File: src/rtl/ping_sequencer_if.sv
// ping_sequencer_if: host-side control/status bundle between the register block and the ping sequencer
interface ping_sequencer_if #(parameter int CNT_W = 16);
  logic             start;
  logic             abort;
  logic [CNT_W-1:0] burst_len;
  logic [CNT_W-1:0] damp_len;
  logic [CNT_W-1:0] listen_len;
  logic [1:0]       state;
  logic             busy;
  logic             listen;
  logic             done;
  logic             err;
  modport master (output start, abort, burst_len, damp_len, listen_len,
                  input  state, busy, listen, done, err);
  modport slave  (input  start, abort, burst_len, damp_len, listen_len,
                  output state, busy, listen, done, err);
endinterface

File: src/rtl/ping_sequencer.sv
// ping_sequencer: drives the H-bridge mode through guard, burst, damp and listen phases for one ping
module ping_sequencer #(
  parameter int CNT_W = 16,
  parameter int GUARD = 8
) (
  input logic            clk,
  input logic            rst,
  ping_sequencer_if.slave bus
);
  localparam logic [1:0] M_HIGHZ = 2'b00;
  localparam logic [1:0] M_DAMP  = 2'b01;
  localparam logic [1:0] M_OSCL  = 2'b10;
  typedef enum logic [2:0] {S_IDLE, S_GUARD, S_BURST, S_DAMP, S_LISTEN} fsm_t;
  fsm_t             fsm, fsm_n;
  logic [CNT_W-1:0] cnt, cnt_n;
  logic [CNT_W-1:0] bl, bl_n, dl, dl_n, ll, ll_n;
  logic             abt, abt_n;
  logic             err_n;
  logic [1:0]       state_n;
  logic [1:0]       state_q;
  logic             busy_q, listen_q, done_q, err_q;
  // Phase sequencing; abort takes priority over the normal phase exit, and an
  // abort from OSCL always passes through DAMP so the bridge is damped first.
  always_comb begin
    fsm_n = fsm;
    cnt_n = (cnt != '0) ? cnt - CNT_W'(1) : cnt;
    bl_n  = bl;
    dl_n  = dl;
    ll_n  = ll;
    abt_n = abt;
    err_n = 1'b0;
    case (fsm)
      S_IDLE:
        if (!bus.abort && bus.start) begin
          if (bus.burst_len != '0) begin
            fsm_n = S_GUARD;
            cnt_n = CNT_W'(GUARD - 1);
            bl_n  = bus.burst_len;
            dl_n  = bus.damp_len;
            ll_n  = bus.listen_len;
            abt_n = 1'b0;
          end else begin
            err_n = 1'b1;
          end
        end
      S_GUARD:
        if (bus.abort) begin
          fsm_n = S_IDLE;
        end else if (cnt == '0) begin
          fsm_n = S_BURST;
          cnt_n = bl - CNT_W'(1);
        end
      S_BURST:
        if (bus.abort) begin
          fsm_n = S_DAMP;
          cnt_n = (dl != '0) ? dl - CNT_W'(1) : '0;
          abt_n = 1'b1;
        end else if (cnt == '0) begin
          fsm_n = (dl != '0) ? S_DAMP : (ll != '0) ? S_LISTEN : S_IDLE;
          cnt_n = (dl != '0) ? dl - CNT_W'(1) : (ll != '0) ? ll - CNT_W'(1) : '0;
        end
      S_DAMP: begin
        abt_n = abt | bus.abort;
        if (cnt == '0) begin
          fsm_n = (abt || bus.abort || ll == '0) ? S_IDLE : S_LISTEN;
          cnt_n = (abt || bus.abort || ll == '0) ? '0 : ll - CNT_W'(1);
        end
      end
      S_LISTEN:
        if (bus.abort || cnt == '0) fsm_n = S_IDLE;
      default: fsm_n = S_IDLE;
    endcase
    state_n = (fsm_n == S_BURST) ? M_OSCL : (fsm_n == S_DAMP) ? M_DAMP : M_HIGHZ;
  end
  // State, counter, latched config and registered outputs
  always_ff @(posedge clk or negedge rst) begin
    if (!rst) begin
      fsm      <= S_IDLE;
      cnt      <= '0;
      bl       <= '0;
      dl       <= '0;
      ll       <= '0;
      abt      <= 1'b0;
      state_q  <= M_HIGHZ;
      busy_q   <= 1'b0;
      listen_q <= 1'b0;
      done_q   <= 1'b0;
      err_q    <= 1'b0;
    end else begin
      fsm      <= fsm_n;
      cnt      <= cnt_n;
      bl       <= bl_n;
      dl       <= dl_n;
      ll       <= ll_n;
      abt      <= abt_n;
      state_q  <= state_n;
      busy_q   <= fsm_n != S_IDLE;
      listen_q <= fsm_n == S_LISTEN;
      done_q   <= fsm != S_IDLE && fsm_n == S_IDLE;
      err_q    <= err_n;
    end
  end
  assign bus.state  = state_q;
  assign bus.busy   = busy_q;
  assign bus.listen = listen_q;
  assign bus.done   = done_q;
  assign bus.err    = err_q;
endmodule

File: src/flat_wrapper.sv
// flat-port wrapper written by rule: the top's interface ports become plain ports
module ping_sequencer_flat 
#(
  parameter int CNT_W = 16,
  parameter int GUARD = 8
)
  (clk, rst, bus_start, bus_abort, bus_burst_len, bus_damp_len, bus_listen_len, bus_state, bus_busy, bus_listen, bus_done, bus_err);
  ping_sequencer_if #(.CNT_W(CNT_W)) bus_i ();
  input logic clk;
  input logic rst;
  input wire logic [$bits(bus_i.start)-1:0] bus_start;
  input wire logic [$bits(bus_i.abort)-1:0] bus_abort;
  input wire logic [$bits(bus_i.burst_len)-1:0] bus_burst_len;
  input wire logic [$bits(bus_i.damp_len)-1:0] bus_damp_len;
  input wire logic [$bits(bus_i.listen_len)-1:0] bus_listen_len;
  output wire logic [$bits(bus_i.state)-1:0] bus_state;
  output wire logic [$bits(bus_i.busy)-1:0] bus_busy;
  output wire logic [$bits(bus_i.listen)-1:0] bus_listen;
  output wire logic [$bits(bus_i.done)-1:0] bus_done;
  output wire logic [$bits(bus_i.err)-1:0] bus_err;
  assign bus_i.start = bus_start;
  assign bus_i.abort = bus_abort;
  assign bus_i.burst_len = bus_burst_len;
  assign bus_i.damp_len = bus_damp_len;
  assign bus_i.listen_len = bus_listen_len;
  assign bus_state = bus_i.state;
  assign bus_busy = bus_i.busy;
  assign bus_listen = bus_i.listen;
  assign bus_done = bus_i.done;
  assign bus_err = bus_i.err;
  ping_sequencer #(.CNT_W(CNT_W), .GUARD(GUARD)) u_core (.clk(clk), .rst(rst), .bus(bus_i));
endmodule
File: config.mk
export PLATFORM = ihp-sg13g2
export DESIGN_NAME = ping_sequencer_flat
export DESIGN_NICKNAME = d
export VERILOG_FILES = /design/src/rtl/ping_sequencer_if.sv /design/src/rtl/ping_sequencer.sv /design/src/flat_wrapper.sv
export SDC_FILE = /design/constraint.sdc
export NUM_CORES = 1
export LEC_CHECK = 0
export BUFFER_PORTS_ARGS = -buffer_cell sg13g2_buf_4
export CORE_MARGIN = 22
export CORE_UTILIZATION = 35
export CTS_CLUSTER_DIAMETER = 60
export CTS_CLUSTER_SIZE = 8
export DETAILED_ROUTE_END_ITERATION = 12
export GPL_TIMING_DRIVEN = 0
export PLACE_DENSITY = 0.62
export SETUP_SLACK_MARGIN = 0.3
export SYNTH_ARGS = -nofsm -noshare
export SYNTH_HDL_FRONTEND = slang
export SYNTH_SLANG_ARGS = --single-unit
File: constraint.sdc
create_clock -name clk -period 1.3 [get_ports clk]
set_input_delay 0.13 -clock clk [delete_from_list [all_inputs] [get_ports clk]]
set_output_delay 0.13 -clock clk [all_outputs]
set_load 0.03 [all_outputs]
Word-level counts from Yosys, hierarchy flattened
Cells that the tools add are included.
{ "word_totals": {"wordCells": 79, "output_inout_bits": 6, "ff_bits": 74, "ramBits": 0, "latchBits": 0, "romBits": 0, "memories": 0, "input_bits": 52} }
{ "classes": {"order_cmp": 0, "n_mul": 0, "addsub": 4, "mux": 34, "div_mod_pow": 0, "n_eq_ne": 10, "n_bitwise": 1, "n_reduce_logical": 19, "n_shift": 0} }
{ "op_table": {"columns": ["op", "n"], "rows": [
  ["2-to-1 mux 16 bit", 12],
  ["one-hot mux 16 bit (4 select lines)", 1],
  ["nonzero test 16 bit", 4],
  ["subtractor 16 x 1 -> 16 bit (second input constant)", 4],
  ["2-to-1 mux 3 bit", 11],
  ["zero test 16 bit", 2],
  ["one-hot mux 3 bit (5 select lines)", 1],
  ["equality test 3 x 2 -> 1 bit (second input constant)", 4],
  ["nonzero test 3 bit", 3],
  ["2-to-1 mux 1 bit", 7],
  ["equality test 3 bit (second input constant)", 2],
  ["zero test 3 bit", 2],
  ["!= test 2 x 1 -> 1 bit (second input constant)", 2],
  ["AND reduction 4 bit", 1],
  ["equality test 3 x 1 -> 1 bit (second input constant)", 1],
  ["logical OR 1 bit", 3],
  ["one-hot mux 1 bit (3 select lines)", 1],
  ["AND reduction 3 bit", 1],
  ["logical AND 1 bit", 2],
  ["2-to-1 mux 2 bit", 1],
  ["!= test 2 bit (second input constant)", 1],
  ["zero test 1 bit", 1],
  ["bitwise OR 1 bit", 1]
]} }

Logic depth before layout (Yosys ltp)
Gate-level depths: netlist of the first run.
{ "depth": {"word_depth": 9, "mapped_depth": 11, "mapped_depth_nobuf": 6} }

Worst setup path before layout of the first run
No wires, ideal clock.
{ "synth_timing": {"path_kind": "reg2reg", "startpoint": "register u_core.cnt[0]", "endpoint": "register u_core.cnt[13]", "stages_incl_launch_ff": 12, "path_buffers": 5, "required_ns": 1.172, "path_slack_ns": -0.127, "setup_time_ns": 0.128, "synth_period_minus_slack_ns": 1.427, "arrival_time_ns": 1.299, "path_cell_list": "dfrbpq_1 -> buf_8 -> nor4_2 -> nand3_1 -> buf_4 -> or2_1 -> buf_8 -> a221oi_1 -> buf_4 -> buf_16 -> a22oi_1 -> o21ai_1"} }
{ "synth_via": {"elab_chain_cells": 5, "elab_cells_between_ends": 12, "cone_classes": "add/sub (1); mux (9); reduce/logical (2)"} }
{ "synth_rtl": {"columns": ["element", "line", "source"], "rows": [
  ["start: declaration", "ping_sequencer.sv:15", "logic [CNT_W-1:0] cnt, cnt_n;"],
  ["start signal: assignment", "ping_sequencer.sv:91", "cnt <= cnt_n;"],
  ["subtractor 16 x 1 -> 16 bit or nonzero test 16 bit (tied branches)", "ping_sequencer.sv:26", "cnt_n = (cnt != '0) ? cnt - CNT_W'(1) : cnt;"],
  ["2-to-1 mux 16 bit", "ping_sequencer.sv:26", null],
  ["2-to-1 mux 16 bit, on equally long branches", "ping_sequencer.sv:58, ping_sequencer.sv:35, ping_sequencer.sv:49", null],
  ["2-to-1 mux 16 bit, on equally long branches", "ping_sequencer.sv:54, ping_sequencer.sv:34, ping_sequencer.sv:47", null],
  ["one-hot mux 16 bit (4 select lines) (*)", "ping_sequencer.sv:32", "case (fsm)"],
  ["net u_core.cnt_n[13]", "ping_sequencer.sv:15", null]
]} }
The timed path passes the listed nets; every way through them passes the cells marked *.
A chain may end at the register's enable or synchronous reset.

Final worst setup path of the first run
Ends and elaborated chain as after synthesis.

==> impl_metrics.ini, run 1 <==
[finish]
layout_commonest_cell = dfrbpq_1
final_cell_mix = dfrbpq_1 (70), buf_4 (62), buf_1 (62)
nets = 628
area_growth_pct = 43.9
multi_input_area_um2 = 3690
seq_area_um2 = 3580
layout-drive-gt1-share = 0.258
postLayoutCellArea_um2 = 10900
layoutNonFillerInstCount = 589
num-fill-cells = 1106
antennaDiodeCount = 0

[die]
n_tap_cell = 0
die_y_um = 191
die_x_um = 191
initial_core_util = 0.358
coreArea_um2 = 21100
rows = 38
io_pins = 58
die_area_um2 = 36500

[timing]
setup_viol = 23
rsz0062_at_grt = yes
fanout_violations = 1
timing.final.crit_share = 1.27
worst_pin_slew_ns = 0.332
layout_setup_ws_ns = -0.356
drv_slew = 0
finalClockSkew_ns = 0.0175
hold_viol = 0
fmax_mhz = 604
hold-worst-slack_ns = 0.0181
min_period_ns = 1.66
slew_headroom = 0.868

[clock_tree]
cts_tree = done
cts_buffers = 17
cts_num_sinks = 73
path_clk_slew_ns = 0.03
htreeDepth = 4
cts_root_buf = buf_8
clk_path_buf_depth = 2
clkLatencyLatePin_ns = 0.30

[worst_setup_path]
crit_path_frequent_cell = buf_16
worstReg2RegEnd = u_core.cnt[13]$_DFF_PN0_
crit_buf_inv = 8
path_delay_family = buffers and inverters
worstSetupPathType = reg -> reg
cp_max_fo = 8
crit_path_top_delay_cell = dfrbpq_2
reg2reg_from = u_core.cnt[0]$_DFF_PN0_
max_stage_delay_ns = 0.19
required_ns = 1.46
reg2reg_depth = 14
reg2reg_setup_slack_ns = -0.36
startpoint_type = flip-flop
critPathCaptureType = flip-flop
cp_data_arrival_time_ns = 1.81
path_cells = buf_8, nor4_2, buf_1, nand3_1, buf_4, or2_1, buf_8, buf_16, a221oi_1, buf_4, buf_16, buf_16, a22oi_1, o21ai_1

[run]
maxCapViolCount = 0

[grt]
grt.overflow.total = 0
grt_max_degree = 17
grt_pass1_wl_um = 26600
grtUsageTotal = 0.0654
grt_antenna_before_repair = 0
grt_pass1_vias = 3839

[worst_hold_path]
holdPathStages = 2
hold_path.class = in -> reg
min_to = u_core.dl[0]$_DFFE_PN0P_
min_from = bus_damp_len[0]

[outcome]
status = finished with violations
violations = fanout limit, setup timing

[synthesis]
synth_area_per_cell_um2 = 18.2
yosys.area.top_type = dfrbpq_1
synth.distinct_cells = 33
seq_area_frac_synth = 0.473
syn-cell-area_um2 = 7560
syn_nets = 468
yosys_most_used_dff = dfrbpq_1
netlist_instances = 416
ys_top_cells_by_area = dfrbpq_1 (47%), mux2_1 (11%), xnor2_1 (4.2%)
ys_warn_count = 1
synthDominantCellAreaShare = 0.473
ys_ff_latch = 73

[power]
power_leakage_nw = 753
power.density_nw_per_um2 = 1020
total_power_w = 0.0111
irDropWorstVdd_v = 0.0254

[route]
antenna_left = 0
drc_errors = 0
drt-vias-per-instance = 6.39
drt-metal2-wl_um = 9070
firstDrtPassIters = 4
wl_metal4_um = 909
drt_iter0_drc = 200
drt-wirelength-per-cell_um = 30.2
route.metal3.wl_um = 7770
routed_wl_um = 17800
vias = 3765

[placed_design]
placedCellCount = 498
gp_congestion = 0.513
dp_hpwl_um = 12600
io_buffers = 56
dpl_cell_area_um2 = 8680
place_ws_ns = -0.686
[cell usage after synthesis, types with 3 or more instances]
cell type and instances:
or3_1 6, dfrbpq_1 73, mux2_1 47, xor2_1 13
nor2b_1 14, xnor2_1 22, nand2_1 26, nor3_2 3
nor2_1 15, or4_1 5, buf_2 9, nor4_2 6
nor3_1 20, nand3_1 16, nand2b_1 9, buf_1 12
nand4_1 9, o21ai_1 32, nor4_1 15, or2_1 8
buf_4 4, a22oi_1 17, a221oi_1 6, a21oi_1 9
inv_1 6
[timing repair]
action	CTS	global route
setup buffers	40	15
endpoints found under the setup margin	71	72
pin swaps	26	10
gates resized for setup	80	21
hold endpoints to repair	1	3
hold buffers	1	3
[flip-flops by register name, summed over array words and instances (netlist names)]
| name | count |
|---|---|
| u_core.fsm | 3 |
| u_core.bus.err | 1 |
| u_core.dl | 16 |
| u_core.ll | 16 |
| u_core.cnt | 16 |
| u_core.bus.state | 2 |
| u_core.bus.done | 1 |
| u_core.bl | 16 |
| u_core.bus.busy | 1 |
| u_core.abt | 1 |
[stage by stage]
step,setup TNS [ns],utilization
floorplan,-0.580,-
global placement,-8.24,0.403
detailed placement,-29.91,0.412
CTS,-5.91,0.500
global route,-8.80,0.516
finish,-6.68,0.516
[worst max path at each step]
| stage | end | start | slack [ns] | depth (start not counted) |
|---|---|---|---|---|
| 6_report | u_core.cnt[13]$_DFF_PN0_ | u_core.cnt[0]$_DFF_PN0_ | -0.36 | 14 |
| 5_1_grt | u_core.cnt[13]$_DFF_PN0_ | u_core.cnt[2]$_DFF_PN0_ | -0.47 | 13 |
| 4_1_cts | u_core.cnt[11]$_DFF_PN0_ | u_core.cnt[0]$_DFF_PN0_ | -0.34 | 17 |
| 3_5_place_dp | u_core.dl[1]$_DFFE_PN0P_ | bus_abort | -0.69 | 10 |
| 3_3_place_gp | u_core.cnt[13]$_DFF_PN0_ | u_core.cnt[1]$_DFF_PN0_ | -0.29 | 10 |
| 2_1_floorplan | u_core.cnt[13]$_DFF_PN0_ | u_core.cnt[0]$_DFF_PN0_ | -0.08 | 11 |
[per-layer routing]
layer	vias to the layer above	GRT usage	share of wire
Metal3	152	0.105	0.44
Metal4	2	0.00222	0.051
Metal5	-	0	0.00084
Metal2	1706	0.161	0.51
Metal1	1905	-	-
[cells by family after synthesis]
| logic type | count (synthesis) | share of synthesized area |
|---|---|---|
| flip-flops | 73 | 0.473 |
| multiplexers | 47 | 0.113 |
| AO/OA/AOI/OAI | 65 | 0.0868 |
| XOR/XNOR | 35 | 0.0672 |
| AND/OR/NAND/NOR | 162 | 0.214 |
| buffers and inverters | 34 | 0.0466 |
[cell type report]
cell class / count / share of cell area
repair buffers: 141 / 0.199
flip-flops and latches: 73 / 0.329
clock buffers: 25 / 0.0742
clock inverters: 7 / 0.00350
multi-input cells: 309 / 0.339
inverters: 6 / 0.00300
plain buffers: 28 / 0.0515
[power by group]
part           internal, W  switching (W)  total, W
Combinational      0.00188        0.00133   0.00321
Clock              0.00193       0.000818   0.00274
Sequential         0.00444       0.000682   0.00512
Total              0.00825        0.00283    0.0111
Power figures use the tool's default switching activity.
==> inputs of run 2 (changes only) <==
--- a/config.mk
+++ b/config.mk
@@ -5,14 +5,14 @@
 export SDC_FILE = /design/constraint.sdc
 export NUM_CORES = 1
 export LEC_CHECK = 0
-export BUFFER_PORTS_ARGS = -buffer_cell sg13g2_buf_4
+export BUFFER_PORTS_ARGS = -buffer_cell sg13g2_buf_2
 export CORE_MARGIN = 22
-export CORE_UTILIZATION = 35
+export CORE_UTILIZATION = 30
 export CTS_CLUSTER_DIAMETER = 60
 export CTS_CLUSTER_SIZE = 8
 export DETAILED_ROUTE_END_ITERATION = 12
 export GPL_TIMING_DRIVEN = 0
-export PLACE_DENSITY = 0.62
+export PLACE_DENSITY = 0.56
 export SETUP_SLACK_MARGIN = 0.3
 export SYNTH_ARGS = -nofsm -noshare
 export SYNTH_HDL_FRONTEND = slang
==> impl_metrics.ini, run 2 (synthesis results as in run 1) <==
[outcome]
status = finished with violations
violations = fanout limit, setup timing

[clock_tree]
path_clk_slew_ns = 0.03
clkLatencyLatePin_ns = 0.31
cts_num_sinks = 73
cts_buffers = 17
cts_root_buf = buf_8
clk_path_buf_depth = 2
cts_tree = done
htreeDepth = 4

[finish]
nets = 678
layout-drive-gt1-share = 0.255
layoutNonFillerInstCount = 631
antennaDiodeCount = 0
finish.utilization = 0.458
area_growth_pct = 48.8
layout_commonest_cell = buf_2
final_cell_mix = buf_2 (74), buf_1 (70), dfrbpq_1 (69)

[placed_design]
placedCellCount = 498
dp_hpwl_um = 13300
io_buffers = 56
gp_congestion = 0.516

[power]
power_switching_w = 0.00284
seqPwrFrac = 0.458
clockPowerShare = 0.237
netSwitchingFraction = 0.255
p_int_w = 0.00830
combPwrFrac = 0.305
irDropWorstVdd_v = 0.0113
power.density_nw_per_um2 = 990
power_leakage_nw = 947
total_power_w = 0.0111

[route]
route.metal3.wl_um = 8000
drt_iter0_drc = 211
wl_metal4_um = 1010
vias = 3911
routed_wl_um = 18700
drt-vias-per-instance = 6.20
drc_errors = 0
firstDrtPassIters = 4
drt-wirelength-per-cell_um = 29.6
drt-metal2-wl_um = 9660
antenna_left = 0

[timing]
fmax_mhz = 587
slew_headroom = 0.838
rsz0062_at_grt = yes
finalClockSkew_ns = 0.0157
fanout_violations = 1
worst_pin_slew_ns = 0.406
setup_viol = 55
layout_setup_ws_ns = -0.405
min_period_ns = 1.70
hold_viol = 0
timing.final.crit_share = 1.31
drv_slew = 0

[worst_setup_path]
max_stage_delay_ns = 0.18
crit_buf_inv = 12
crit_path_top_delay_cell = dfrbpq_1
startpoint_type = flip-flop
worstReg2RegEnd = u_core.cnt[11]$_DFF_PN0_
reg2reg_from = u_core.cnt[0]$_DFF_PN0_
crit_path_frequent_cell = buf_1
path_delay_family = buffers and inverters
cp_max_fo = 3
worstSetupPathType = reg -> reg
reg2reg_depth = 18
reg2reg_setup_slack_ns = -0.40
required_ns = 1.49
critPathCaptureType = flip-flop
cp_data_arrival_time_ns = 1.89
path_cells = buf_8, nor4_2, buf_1, buf_1, buf_1, buf_1, buf_1, buf_1, buf_1, buf_1, buf_1, buf_1, buf_2, nand3_1, or2_1, xnor2_1, a22oi_1, nand2_1

[grt]
grt.overflow.total = 0
grtUsageTotal = 0.0585
grt_pass1_wl_um = 26900
grt_antenna_before_repair = 0
grt_pass1_vias = 3801
grt_max_degree = 17

[worst_hold_path]
min_from = bus_burst_len[10]
hold_path.class = in -> reg
min_to = u_core.bl[10]$_DFFE_PN0P_
holdPathStages = 2

[die]
n_tap_cell = 0
io_pins = 58
coreArea_um2 = 24500
die_area_um2 = 41100
die_x_um = 203
rows = 41
die_y_um = 203
initial_core_util = 0.308

[run]
maxCapViolCount = 0
## run 2: repair_timing
action                                  CTS  global route
endpoints found under the hold margin     2            29
pin swaps                                28            19
hold buffers                              2            29
setup buffers                            50            28
resized for setup                        75            35
endpoints found under the setup margin   87            79
## run 2: metrics by stage
step	setup TNS, ns	setup WS (ns)	area (um^2)	hold slack [ns]
after floorplan	-0.580	-0.0785	7680	0.226
after CTS	-6.33	-0.387	10200	0.00450
after global routing	-15.29	-0.516	11200	-0.0250
after detailed placement	-35.83	-0.752	8380	0.302
final	-10.23	-0.405	11200	0.0235
after global placement	-6.67	-0.251	8190	0.299
## run 2: worst max-delay path by stage
| stage | from | to | slack [ns] | depth (start not counted) |
|---|---|---|---|---|
| after global routing | u_core.cnt[7]$_DFF_PN0_ | u_core.cnt[2]$_DFF_PN0_ | -0.52 | 13 |
| after global placement | u_core.cnt[4]$_DFF_PN0_ | u_core.cnt[14]$_DFF_PN0_ | -0.25 | 10 |
| after detailed placement | bus_abort | u_core.ll[5]$_DFFE_PN0P_ | -0.75 | 10 |
| after floorplan | u_core.cnt[0]$_DFF_PN0_ | u_core.cnt[13]$_DFF_PN0_ | -0.08 | 11 |
| final | u_core.cnt[0]$_DFF_PN0_ | u_core.cnt[11]$_DFF_PN0_ | -0.40 | 18 |
| after CTS | u_core.cnt[0]$_DFF_PN0_ | u_core.cnt[11]$_DFF_PN0_ | -0.39 | 18 |
## run 2: final cells by class
class / instances / area, um^2
Fill cell: 1378 / 13300
Multi-Input combinational cell: 309 / 3690
Sequential cell: 73 / 3580
Timing Repair Buffer: 191 / 2590
Clock buffer: 17 / 749
Buffer: 28 / 570
Clock inverter: 7 / 38.1
Inverter: 6 / 32.7
## run 2: power groups by stage
stage | clock network [W] | logic, W | registers, W
3_5_place_dp | 0 | 0.00254 | 0.00511
5_1_grt | 0.00279 | 0.00367 | 0.00521
6_report | 0.00264 | 0.00340 | 0.00510
4_1_cts | 0.00268 | 0.00302 | 0.00510
3_3_place_gp | 0 | 0.00245 | 0.00509
2_1_floorplan | 0 | 0.00195 | 0.00495
## run 2: layer usage
| layer | vias up | global-route usage | share of wire |
|---|---|---|---|
| Metal5 | - | 0 | 0 |
| Metal3 | 138 | 0.0922 | 0.43 |
| Metal1 | 1987 | - | - |
| Metal4 | 0 | 0 | 0.054 |
| Metal2 | 1786 | 0.148 | 0.52 |
